## config.mk

```make
export PLATFORM = ihp-sg13g2
export DESIGN_NAME = prog_loader
export DESIGN_NICKNAME = d
export VERILOG_FILES = /design/src/rtl/prog_loader_pkg.sv /design/src/rtl/prog_mem.sv /design/src/rtl/prog_loader.sv
export SDC_FILE = /design/constraint.sdc
export NUM_CORES = 1
export LEC_CHECK = 0
export BUFFER_PORTS_ARGS = -buffer_cell sg13g2_buf_1
export CAP_MARGIN = 20
export CORE_MARGIN = 20
export CORE_UTILIZATION = 60
export DETAILED_ROUTE_END_ITERATION = 16
export PLACE_DENSITY = 0.91
export SLEW_MARGIN = 20
export SYNTH_ARGS = -nofsm -noshare
export SYNTH_HDL_FRONTEND = slang
export SYNTH_SLANG_ARGS = --single-unit
```

## constraint.sdc

```tcl
create_clock -name clk_cpu -period 8.45 [get_ports clk_cpu]
set_input_delay 0.845 -clock clk_cpu [delete_from_list [all_inputs] [get_ports clk_cpu]]
set_output_delay 0.845 -clock clk_cpu [all_outputs]
set_load 0.03 [all_outputs]
```

## src/rtl/prog_loader_pkg.sv

```systemverilog
// Shared types and default sizing for the program loader and its instruction memory.
package prog_loader_pkg;

  localparam int unsigned DEPTH_DEF  = 16;
  localparam int unsigned ADDR_W_DEF = 4;
  localparam int unsigned DATA_W_DEF = 8;
  localparam int unsigned HCYCL      = 5;
  localparam int unsigned STROB      = 1;

  typedef enum logic [1:0] {
    ST_IDLE    = 2'd0,
    ST_LOAD    = 2'd1,
    ST_RELEASE = 2'd2,
    ST_RUN     = 2'd3
  } state_e;

endpackage

```

## src/rtl/prog_mem.sv

```systemverilog
// Instruction memory: register array, synchronous write, asynchronous read, async clear.
module prog_mem #(
  parameter int unsigned DEPTH  = 16,
  parameter int unsigned ADDR_W = 4,
  parameter int unsigned DATA_W = 8
) (
  input  logic              clk,
  input  logic              rst,
  input  logic              we,
  input  logic [ADDR_W-1:0] waddr,
  input  logic [DATA_W-1:0] wdata,
  input  logic [ADDR_W-1:0] raddr,
  output logic [DATA_W-1:0] rdata
);

  logic [DATA_W-1:0] mem_q [DEPTH];
  logic [DATA_W-1:0] mem_d [DEPTH];

  always_comb begin
    mem_d = mem_q;
    if (we) begin
      mem_d[waddr] = wdata;
    end
  end

  always_ff @(posedge clk or posedge rst) begin
    if (rst) begin
      mem_q <= '{default: '0};
    end else begin
      mem_q <= mem_d;
    end
  end

  assign rdata = mem_q[raddr];

endmodule

```

## src/rtl/prog_loader.sv

```systemverilog
// Program loader and run sequencer: streams a program into instruction memory while
// holding the CPU in reset, then releases it and serves instructions from pc.
module prog_loader
  import prog_loader_pkg::*;
#(
  parameter int unsigned DEPTH  = DEPTH_DEF,
  parameter int unsigned ADDR_W = ADDR_W_DEF,
  parameter int unsigned DATA_W = DATA_W_DEF
) (
  input  logic              clk_cpu,
  input  logic              reset,
  input  logic              load_req,
  input  logic              run_req,
  input  logic              wr_valid,
  input  logic [DATA_W-1:0] wr_data,
  output logic              wr_ready,
  input  logic [ADDR_W-1:0] pc,
  output logic [DATA_W-1:0] inst,
  output logic              cpu_reset,
  output logic              busy,
  output logic              done,
  output logic [7:0]        checksum
);

  localparam logic [ADDR_W-1:0] LAST_ADDR = ADDR_W'(DEPTH - 1);

  state_e            state_q, state_d;
  logic [ADDR_W-1:0] addr_q, addr_d;
  logic [7:0]        checksum_q, checksum_d;
  logic              done_q, done_d;
  logic              we;
  logic [DATA_W-1:0] rdata;

  always_comb begin
    state_d    = state_q;
    addr_d     = addr_q;
    checksum_d = checksum_q;
    done_d     = 1'b0;
    we         = 1'b0;
    case (state_q)
      ST_IDLE: begin
        if (load_req) begin
          state_d    = ST_LOAD;
          addr_d     = '0;
          checksum_d = '0;
        end else if (run_req) begin
          state_d = ST_RELEASE;
        end
      end
      ST_LOAD: begin
        if (wr_valid) begin
          we         = 1'b1;
          addr_d     = addr_q + 1'b1;
          checksum_d = checksum_q + 8'(wr_data);
          if (addr_q == LAST_ADDR) begin
            state_d = ST_RELEASE;
          end
        end
      end
      ST_RELEASE: begin
        // RELEASE always lasts one cycle, so done is simply its registered echo.
        state_d = ST_RUN;
        done_d  = 1'b1;
      end
      ST_RUN: begin
        if (load_req) begin
          state_d    = ST_LOAD;
          addr_d     = '0;
          checksum_d = '0;
        end
      end
      default: state_d = ST_IDLE;
    endcase
  end

  always_ff @(posedge clk_cpu or posedge reset) begin
    if (reset) begin
      state_q    <= ST_IDLE;
      addr_q     <= '0;
      checksum_q <= '0;
      done_q     <= 1'b0;
    end else begin
      state_q    <= state_d;
      addr_q     <= addr_d;
      checksum_q <= checksum_d;
      done_q     <= done_d;
    end
  end

  prog_mem #(
    .DEPTH  (DEPTH),
    .ADDR_W (ADDR_W),
    .DATA_W (DATA_W)
  ) u_mem (
    .clk   (clk_cpu),
    .rst   (reset),
    .we    (we),
    .waddr (addr_q),
    .wdata (wr_data),
    .raddr (pc),
    .rdata (rdata)
  );

  assign wr_ready  = (state_q == ST_LOAD);
  assign cpu_reset = (state_q != ST_RUN);
  assign busy      = (state_q == ST_LOAD) || (state_q == ST_RELEASE);
  assign done      = done_q;
  assign checksum  = checksum_q;
  assign inst      = (state_q == ST_RUN) ? rdata : '0;

endmodule
```

==> summary.md, run 1 <==
| Metric | Value |
|---|---|
| Mapped cell area | ~13000 um^2 |
| CP dominant cell by count | buf_1 |
| Gr ovfl total | 0 |
| Clock share of power | approximately 29% |
| Max Transition Viols Final | 0 |
| CP required | 7.61 ns |
| Tapcell Cnt | 0 |
| # H-tree levels | 5 |
| Drt total wl | approximately 25000 um |
| Dpl hpwl | approximately 16000 um |
| Max_slew headroom | around 49% |
| #FFs+latches synth | 143 |
| CP arrival | 2.48 ns |
| Post-synth net total | 527 |
| Commonest non-fill, non-tap cell in the layout | dfrbpq_1 |
| Post-Place Cell Area | 12900 um^2 |
| First-pass GRT wire length | ~38000 um |
| TritonCTS buffer count | 49 |
| Outcome | finished with violations |
| Row cnt | 38 |
| Design area | 14500 um^2 |
| Final setup vio count | 0 |
| Vias in the first global route | 4843 |
| Tmin final | 3.32 ns |
| Final Skew | 0.00613 ns |
| Hold Path Depth | 1 |
| DIE WIDTH | 186 um |
| PwrDens | 195 nW/um^2 |
| Vias/cell | around 7.9 |
| Final Cycle Share | 39.3% |
| Wire per inst | roughly 40 um |
| Area of the multi-input gates | about 5200 um^2 |
| Seq pwr share | a little over half |
| Post-DRT Antenna Nets | 0 |
| Synth top area share | a little over half |
| Post-synthesis sequential area ratio | 54.5% |
| Initial DRC Count | around 330 |
| Final nets | 613 |
| Setup Buffers After CTS | 0 |
| CP max FO | 8 |
| RR Endpoint | u_mem.mem_q[31] |
| Pin count of the biggest net entering global routing | 17 |
| Die area | ~35000 um^2 |
| Worst-Skew Late Latency | between 0.3 and 0.4 ns |
| Crit path kind | input port to primary output |
| Commonest non-fill, non-tap cells in the layout | 143 x dfrbpq_1, 129 x mux2_1, 92 x buf_1, 40 x mux4_1, 33 x buf_8 |
| Worst hold start | u_mem.mem_q[98] |
| # resized after CTS | 0 |
| R2R setup slack | approximately 6.4 ns |
| Initial antenna violation count | 0 |
| RSZ-0062 raised after global routing | no |
| Root buf cell | buf_8 |
| Mapped Avg Cell Area | 25.2 um^2 |
| Hold WC Path Type | register to register |
| Max cap viols | 0 |
| Core area | approximately 21000 um^2 |
| Synthesized netlist cell count | 510 |
| GPL Wtd Cong | around 0.5 |
| Final non-filler cell total | between 600 and 700 |
| Endpoint class of the critical path | primary output |
| Detailed Routing Iterations Pass 1 | 4 |
| Ant. Diodes | 0 |
| Layout cell share with drive strength beyond 1 | 8.70% |
| Overall routing resource usage | around 9.9% |
| Sw Share | 22.3% |
| Final Hold Vio Count | 0 |
| Worst-path cell chain | buf_1 > buf_1 > buf_1 > mux4_1 > mux4_1 > nor2b_1 > buf_1 |
| Startpoint Class | input port |
| Synth warn | 1 |
| Fin util | 69.1% |
| Worst Hold End | u_mem.mem_q[98] |
| Failing checks | fanout limit |
| CTS tree | built |
| Part of the power in combinational logic | 19.1% |
| Yosys top cell by area | dfrbpq_1 |
| Vias | 4781 |
| Max incr delay on CP | between 0.3 and 0.4 ns |
| CTS Buffer Depth | 3 |
| Port bufs | 36 |
| RR Startpoint | state_q[0] |
| Pint | 2.19 mW |
| # DRC | 0 |
| CTS Sinks | roughly 140 |
| Reg2Reg Depth | 4 |
| Storage cell area | 7010 um^2 |
| Vert. Die Dim | between 150 and 200 um |
| Synth-to-Final Area Change | 12.6% |
| Total I/O pin count | 37 |
| Peak VDD IR | 1.61 mV |
| P_leak | 535 nW |
| Post-placement cell count | 545 |
| Max-fanout violation count | 1 |
| # fillers | 804 |
| Achievable Freq | 301 MHz |
| Synth area leaders | dfrbpq_1 54%, mux2_1 18%, mux4_1 12%, buf_4 1.9%, buf_1 1.4% |
| CTS clk-pin slew, worst paths | roughly 0.02 ns |
| Sw Pwr | between 0.6 and 0.7 mW |
| # hold bufs at CTS | 0 |
| Crit path max-delay cell type | buf_1 |
| Worst slew pin tran | between 1 and 1.5 ns |
| Netlist cell types | 33 |
| Initial Utilization | about three fifths |
| Hold_ws | 0.317 ns |
| Post-route setup TNS | 0 ns |
[sequential cells by signal, indices dropped and copies added (netlist names)]
signal / cells
u_mem.mem_q: 128
checksum: 8
addr_q: 4
state_q: 2
done: 1
[how the worst max path moves through the flow]
stage	start	endpoint	slack [ns]	cells after the start
4_1_cts	pc[0]	inst[5]	5.13	7
6_report	pc[0]	inst[6]	5.13	7
2_1_floorplan	reset	addr_q[0]	4.96	1
5_1_grt	pc[0]	inst[6]	5.05	7
3_5_place_dp	pc[2]	inst[3]	5.19	7
3_3_place_gp	pc[0]	inst[4]	5.27	7
[kinds of logic (layout without fill, tap and decap cells)]
logic type / after synthesis / in the layout / synth area share (%)
muxes: 169 / 169 / 30.1
DFF: 143 / 143 / 54.5
and+or+nand+nor: 88 / 88 / 6.35
buffers and inverters: 66 / 165 / 5.28
AOI/OAI and AO/OA: 38 / 38 / 3.16
xor gates and xnor gates: 6 / 6 / 0.677
[per-layer routing]
layer | up-vias | global-route usage (%) | routed length [um]
Metal1 | 2194 | - | -
Metal2 | 2363 | 25.6 | 13100
Metal3 | 217 | 15.0 | 10600
Metal4 | 7 | 0.327 | 1350
Metal5 | - | 0 | 44
[critical path, delay by kind of cell]
family	cells	cell delay, ns
buffers and inverters	4	1.01
multiplexers	2	0.53
AND/OR/NAND/NOR	1	0.08
[power groups by stage]
stage / Combinational, mW / Sequential, mW / Clock, mW
5_1_grt: 0.577 / 1.49 / 0.847
6_report: 0.540 / 1.47 / 0.815
3_5_place_dp: 0.518 / 1.45 / 0
2_1_floorplan: 0.435 / 1.42 / 0
3_3_place_gp: 0.492 / 1.44 / 0
4_1_cts: 0.539 / 1.46 / 0.815
[synth_stat cells]
master,count
buf_4,17
inv_1,9
or2_1,3
o21ai_1,12
a22oi_1,6
a21oi_1,8
or3_1,1
dfrbpq_1,143
a21o_1,8
mux2_1,129
mux4_1,40
nor2_1,22
and3_1,1
nor4_1,4
xor2_1,2
buf_1,25
or4_1,3
buf_16,1
xnor2_1,4
nor2_2,1
nand3_1,1
nor2b_2,1
buf_2,12
buf_8,2
nor3_1,4
and2_1,9
a221oi_1,4
nand2b_1,3
nand2_1,13
nand3b_1,4
nand2_2,2
and4_1,5
nor2b_1,11
[stage by stage]
stage	power [mW]	setup slack, ns
after floorplan	1.85	4.96
after global placement	1.93	5.27
after detailed placement	1.97	5.19
after CTS	2.82	5.13
after global routing	2.91	5.05
final	2.82	5.13
[layout make-up]
class	count	area share (%)
Clock buffer	49	10.4
Clock inverter	15	0.564
Inverter	9	0.338
Multi-Input combinational cell	301	35.7
Sequential cell	143	48.4
Timing Repair Buffer	92	4.61
Note: power is estimated with default switching activity, not from simulation.
==> run 2: changes to the inputs <==
--- a/config.mk
+++ b/config.mk
@@ -5,12 +5,13 @@
 export SDC_FILE = /design/constraint.sdc
 export NUM_CORES = 1
 export LEC_CHECK = 0
+export ABC_AREA = 1
 export BUFFER_PORTS_ARGS = -buffer_cell sg13g2_buf_1
 export CAP_MARGIN = 20
 export CORE_MARGIN = 20
-export CORE_UTILIZATION = 60
+export CORE_UTILIZATION = 55
 export DETAILED_ROUTE_END_ITERATION = 16
-export PLACE_DENSITY = 0.91
+export PLACE_DENSITY = 0.89
 export SLEW_MARGIN = 20
 export SYNTH_ARGS = -nofsm -noshare
 export SYNTH_HDL_FRONTEND = slang
==> constraint.sdc (replaced) <==
create_clock -name clk_cpu -period 2.9 [get_ports clk_cpu]
set_input_delay 0.29 -clock clk_cpu [delete_from_list [all_inputs] [get_ports clk_cpu]]
set_output_delay 0.29 -clock clk_cpu [all_outputs]
set_load 0.03 [all_outputs]
==> run 2 against run 1 <==
Effect of this change: the run still ends with fanout limit unresolved; sequential share of layout area fell by 1.9 points; final area increased by 4.1%; non-clock buffer count grew 53; via count rose by 37%.
==> summary.md, run 2 <==
| Metric | Value |
|---|---|
| Post-synthesis sequential area ratio | 54.2% (-0.33 points) |
| DIE WIDTH | 193 um (+3.7%) |
| First-pass GRT wire length | 42000 um (+9.8%) |
| PwrDens | 448 nW/um^2 (+130%) |
| Part of the power in combinational logic | 14.0% (-5.1 points) |
| Overall routing resource usage | 9.80% (-0.13 points) |
| Max Transition Viols Final | 0 (unchanged) |
| Drt total wl | 27000 um (+7.9%) |
| TritonCTS buffer count | 49 (unchanged) |
| Post-Place Cell Area | 13500 um^2 (+4.6%) |
| RR Startpoint | state_q[0] |
| Die area | 37400 um^2 (+7.6%) |
| Synth area leaders | dfrbpq_1 54%, o21ai_1 11%, nand2_1 9.1%, nand2b_1 6.5%, nand3_1 6.5% |
| Detailed Routing Iterations Pass 1 | 5 (+1) |
| Synthesized netlist cell count | 832 (+63%) |
| Failing checks | fanout limit |
| RSZ-0062 raised after global routing | no |
| Synth-to-Final Area Change | 16.6% |
| Commonest non-fill, non-tap cell in the layout | nand2_1 |
| Port bufs | 36 (unchanged) |
| Post-DRT Antenna Nets | 0 (unchanged) |
| # hold bufs at CTS | 0 (unchanged) |
| Sw Share | 21.9% (-0.44 points) |
| Startpoint Class | input port |
| Endpoint class of the critical path | primary output |
| CTS tree | built |
| Max incr delay on CP | 0.21 ns (-0.17 ns) |
| Yosys top cell by area | dfrbpq_1 |
| Initial Utilization | 57.3% (-4.0 points) |
| Post-route setup TNS | 0 ns (unchanged) |
| # DRC | 0 (unchanged) |
| Clock share of power | 35.0% (+6.1 points) |
| Final Hold Vio Count | 0 (unchanged) |
| P_leak | 584 nW (+9.3%) |
| Synth top area share | 54.2% (-0.33 points) |
| Crit. Startpoint | pc[2] |
| Total I/O pin count | 37 (unchanged) |
| Compound-Gate Fraction of Synth Area | 13.4% (+10 points) |
| CTS Sinks | 143 (unchanged) |
| CP arrival | 1.76 ns (-0.72 ns) |
| Main combinational cell family by area after synthesis | simple AND/OR/NAND/NOR gates |
| Sw Pwr | 1.48 mW (+130%) |
| Ant. Diodes | 0 (unchanged) |
| Vias | 6570 (+37%) |
| Crit path kind | input port to primary output |
| Most frequent cells after synthesis | 163 x nand2_1, 159 x o21ai_1, 143 x dfrbpq_1 |
| Max cap viols | 0 (unchanged) |
| CP max FO | 8 (unchanged) |
| #FFs+latches synth | 143 (unchanged) |
| Final nets | 992 (+62%) |
| Initial antenna violation count | 0 (unchanged) |
| Commonest non-fill, non-tap cells in the layout | 163 x nand2_1, 159 x o21ai_1, 145 x buf_1, 143 x dfrbpq_1 |
| Vias/cell | 6.65 (-15%) |
| WP buf/inv | 6 (+2) |
| Pint | 5.27 mW (+140%) |
| Max_slew headroom | 89.9% (+41 points) |
| Final Skew | 0.00698 ns (+0.000846 ns) |
| Achievable Freq | roughly 490 MHz |
| Row cnt | 39 (+2.6%) |
| Gr ovfl total | 0 (unchanged) |
| Core area | 22600 um^2 (+7.7%) |
| # H-tree levels | 5 (unchanged) |
| Dpl hpwl | 18900 um (+17%) |
| Synth warn | 1 (unchanged) |
| Hold WC Path Type | input port to register |
| Root buf cell | buf_8 |
| Tmin final | 2.05 ns |
| Crit path max-delay cell type | buf_1 |
| Total chip power | 6.76 mW (+140%) |
| Setup Buffers After CTS | 0 (unchanged) |
| Worst-path cell chain | buf_1 > buf_1 > buf_1 > buf_1 > buf_1 > nand2b_1 > nand3_1 > nand3_1 > nand3_1 > a21oi_1 > buf_1 |
| Most common cell in the netlist | nand2_1 |
| Worst hold start | wr_data[0] |
| Mapped cell area | 12900 um^2 (+0.61%) |
| Final Cycle Share | around 71% |
| Max-fanout violation count | 1 (unchanged) |
| Vias in the first global route | 6244 (+29%) |
| Worst slew pin tran | 0.254 ns (-1.02 ns) |
| Post-synth net total | 849 (+61%) |
| Worst-Skew Late Latency | 0.37 ns (about the same) |
| Simple-gate share of the synthesized area | 26.1% (+20 points) |
| Post-synth top flop | dfrbpq_1 |
| Seq pwr share | 51.0% (-1.0 points) |
| GPL Wtd Cong | 0.536 (+4.8%) |
| Largest reg by FF count | u_mem.mem_q |
| Netlist cell types | 24 (-27%) |
| Pin count of the biggest net entering global routing | 17 (unchanged) |
| Design area | 15100 um^2 (+4.1%) |
| Mux share of post-synthesis cell area | 0% (-30 points) |
| Number of flip-flops under the largest register name | 128 (unchanged) |
| Vert. Die Dim | 193 um (+3.7%) |
| Post-synthesis xor/xnor area fraction | 0.785% (+0.11 points) |
| Tapcell Cnt | 0 (unchanged) |
| Initial DRC Count | 481 (+45%) |
| Hold_ws | 0.165 ns (-0.152 ns) |
| Layout cell share with drive strength beyond 1 | 8.50% (-0.20 points) |
| CP required | 2.61 ns (-5.00 ns) |
| Wire per inst | 27.3 um (-33%) |
| CTS clk-pin slew, worst paths | 0.02 ns (about the same) |
| # resized after CTS | 0 (unchanged) |
| Delay-heaviest family, CP | buffers and inverters |
| Outcome | finished with violations |
| Mapped Avg Cell Area | 15.5 um^2 (-38%) |
| Peak VDD IR | 5.14 mV (+220%) |
| Final setup vio count | 0 (unchanged) |
| CTS Buffer Depth | 3 (unchanged) |
| CP dominant cell by count | buf_1 |
[run 2: cell types whose count changed after synthesis, sizes merged, moves of 6 or more]
cell,delta
nand3,+92
a21o,-7
nand2,+172
and2,-9
nand2b,+90
nor2b,-9
mux4,-40
a21oi,+19
o21ai,+147
inv,+31
mux2,-129
a22oi,-6
[run 2: power groups by stage]
| stage | logic (mW) | clock network (mW) | registers (mW) |
|---|---|---|---|
| final | 0.945 | 2.36 | 3.45 |
| after global routing | 1.04 | 2.46 | 3.47 |
| after CTS | 0.935 | 2.36 | 3.44 |
| after detailed placement | 0.913 | 0 | 3.46 |
| after global placement | 0.874 | 0 | 3.45 |
| after floorplan | 0.667 | 0 | 3.44 |
[run 2: kinds of logic after synthesis]
kind of cell    Yosys count
buf+inv                  93
simple gates            400
compound gates          189
xor+xnor                  7
flops                   143
[run 2: per-layer routing]
metal | wire length (um) | share of wire, % | global-route usage, %
Metal5 | 40 | 0.15 | 0
Metal4 | 2170 | 8.0 | 0.818
Metal3 | 11200 | 42 | 14.2
Metal2 | 13500 | 50 | 25.5
[run 2: worst reg2reg max path, delay by kind of cell (launching register included)]
kind                   cells  stage delay, ns
AND/OR/NAND/NOR            4            0.62
flip-flops                 1            0.24
AO/OA/AOI/OAI              1            0.14
buffers and inverters      3            0.43
[run 2: worst paths after layout]
kind,end,slack [ns],depth (start not counted)
max,inst[6],0.85,11
min,checksum[0],0.17,3
max reg2reg,u_mem.mem_q[72],1.32,8
min reg2reg,u_mem.mem_q[111],0.29,2
max in group asynchronous,u_mem.mem_q[1],1.94,5
min in group asynchronous,u_mem.mem_q[86],0.29,3
[run 2: cell type report]
cell class	instances	area, um^2
fill	1003	7490
sequential	143	7010
multi-input combinational	596	5200
clock buffer	49	1500
timing repair buffer	145	1050
inverter	40	232
clock inverter	15	81.6
[run 2: through the flow]
step | setup slack [ns] | util, % | cells
2_1_floorplan | 1.16 | - | 832
3_3_place_gp | 1.01 | 59.8 | 924
3_5_place_dp | 0.930 | 59.8 | 924
4_1_cts | 0.870 | 66.8 | 988
5_1_grt | 0.718 | 66.8 | 988
6_report | 0.847 | 66.8 | 988
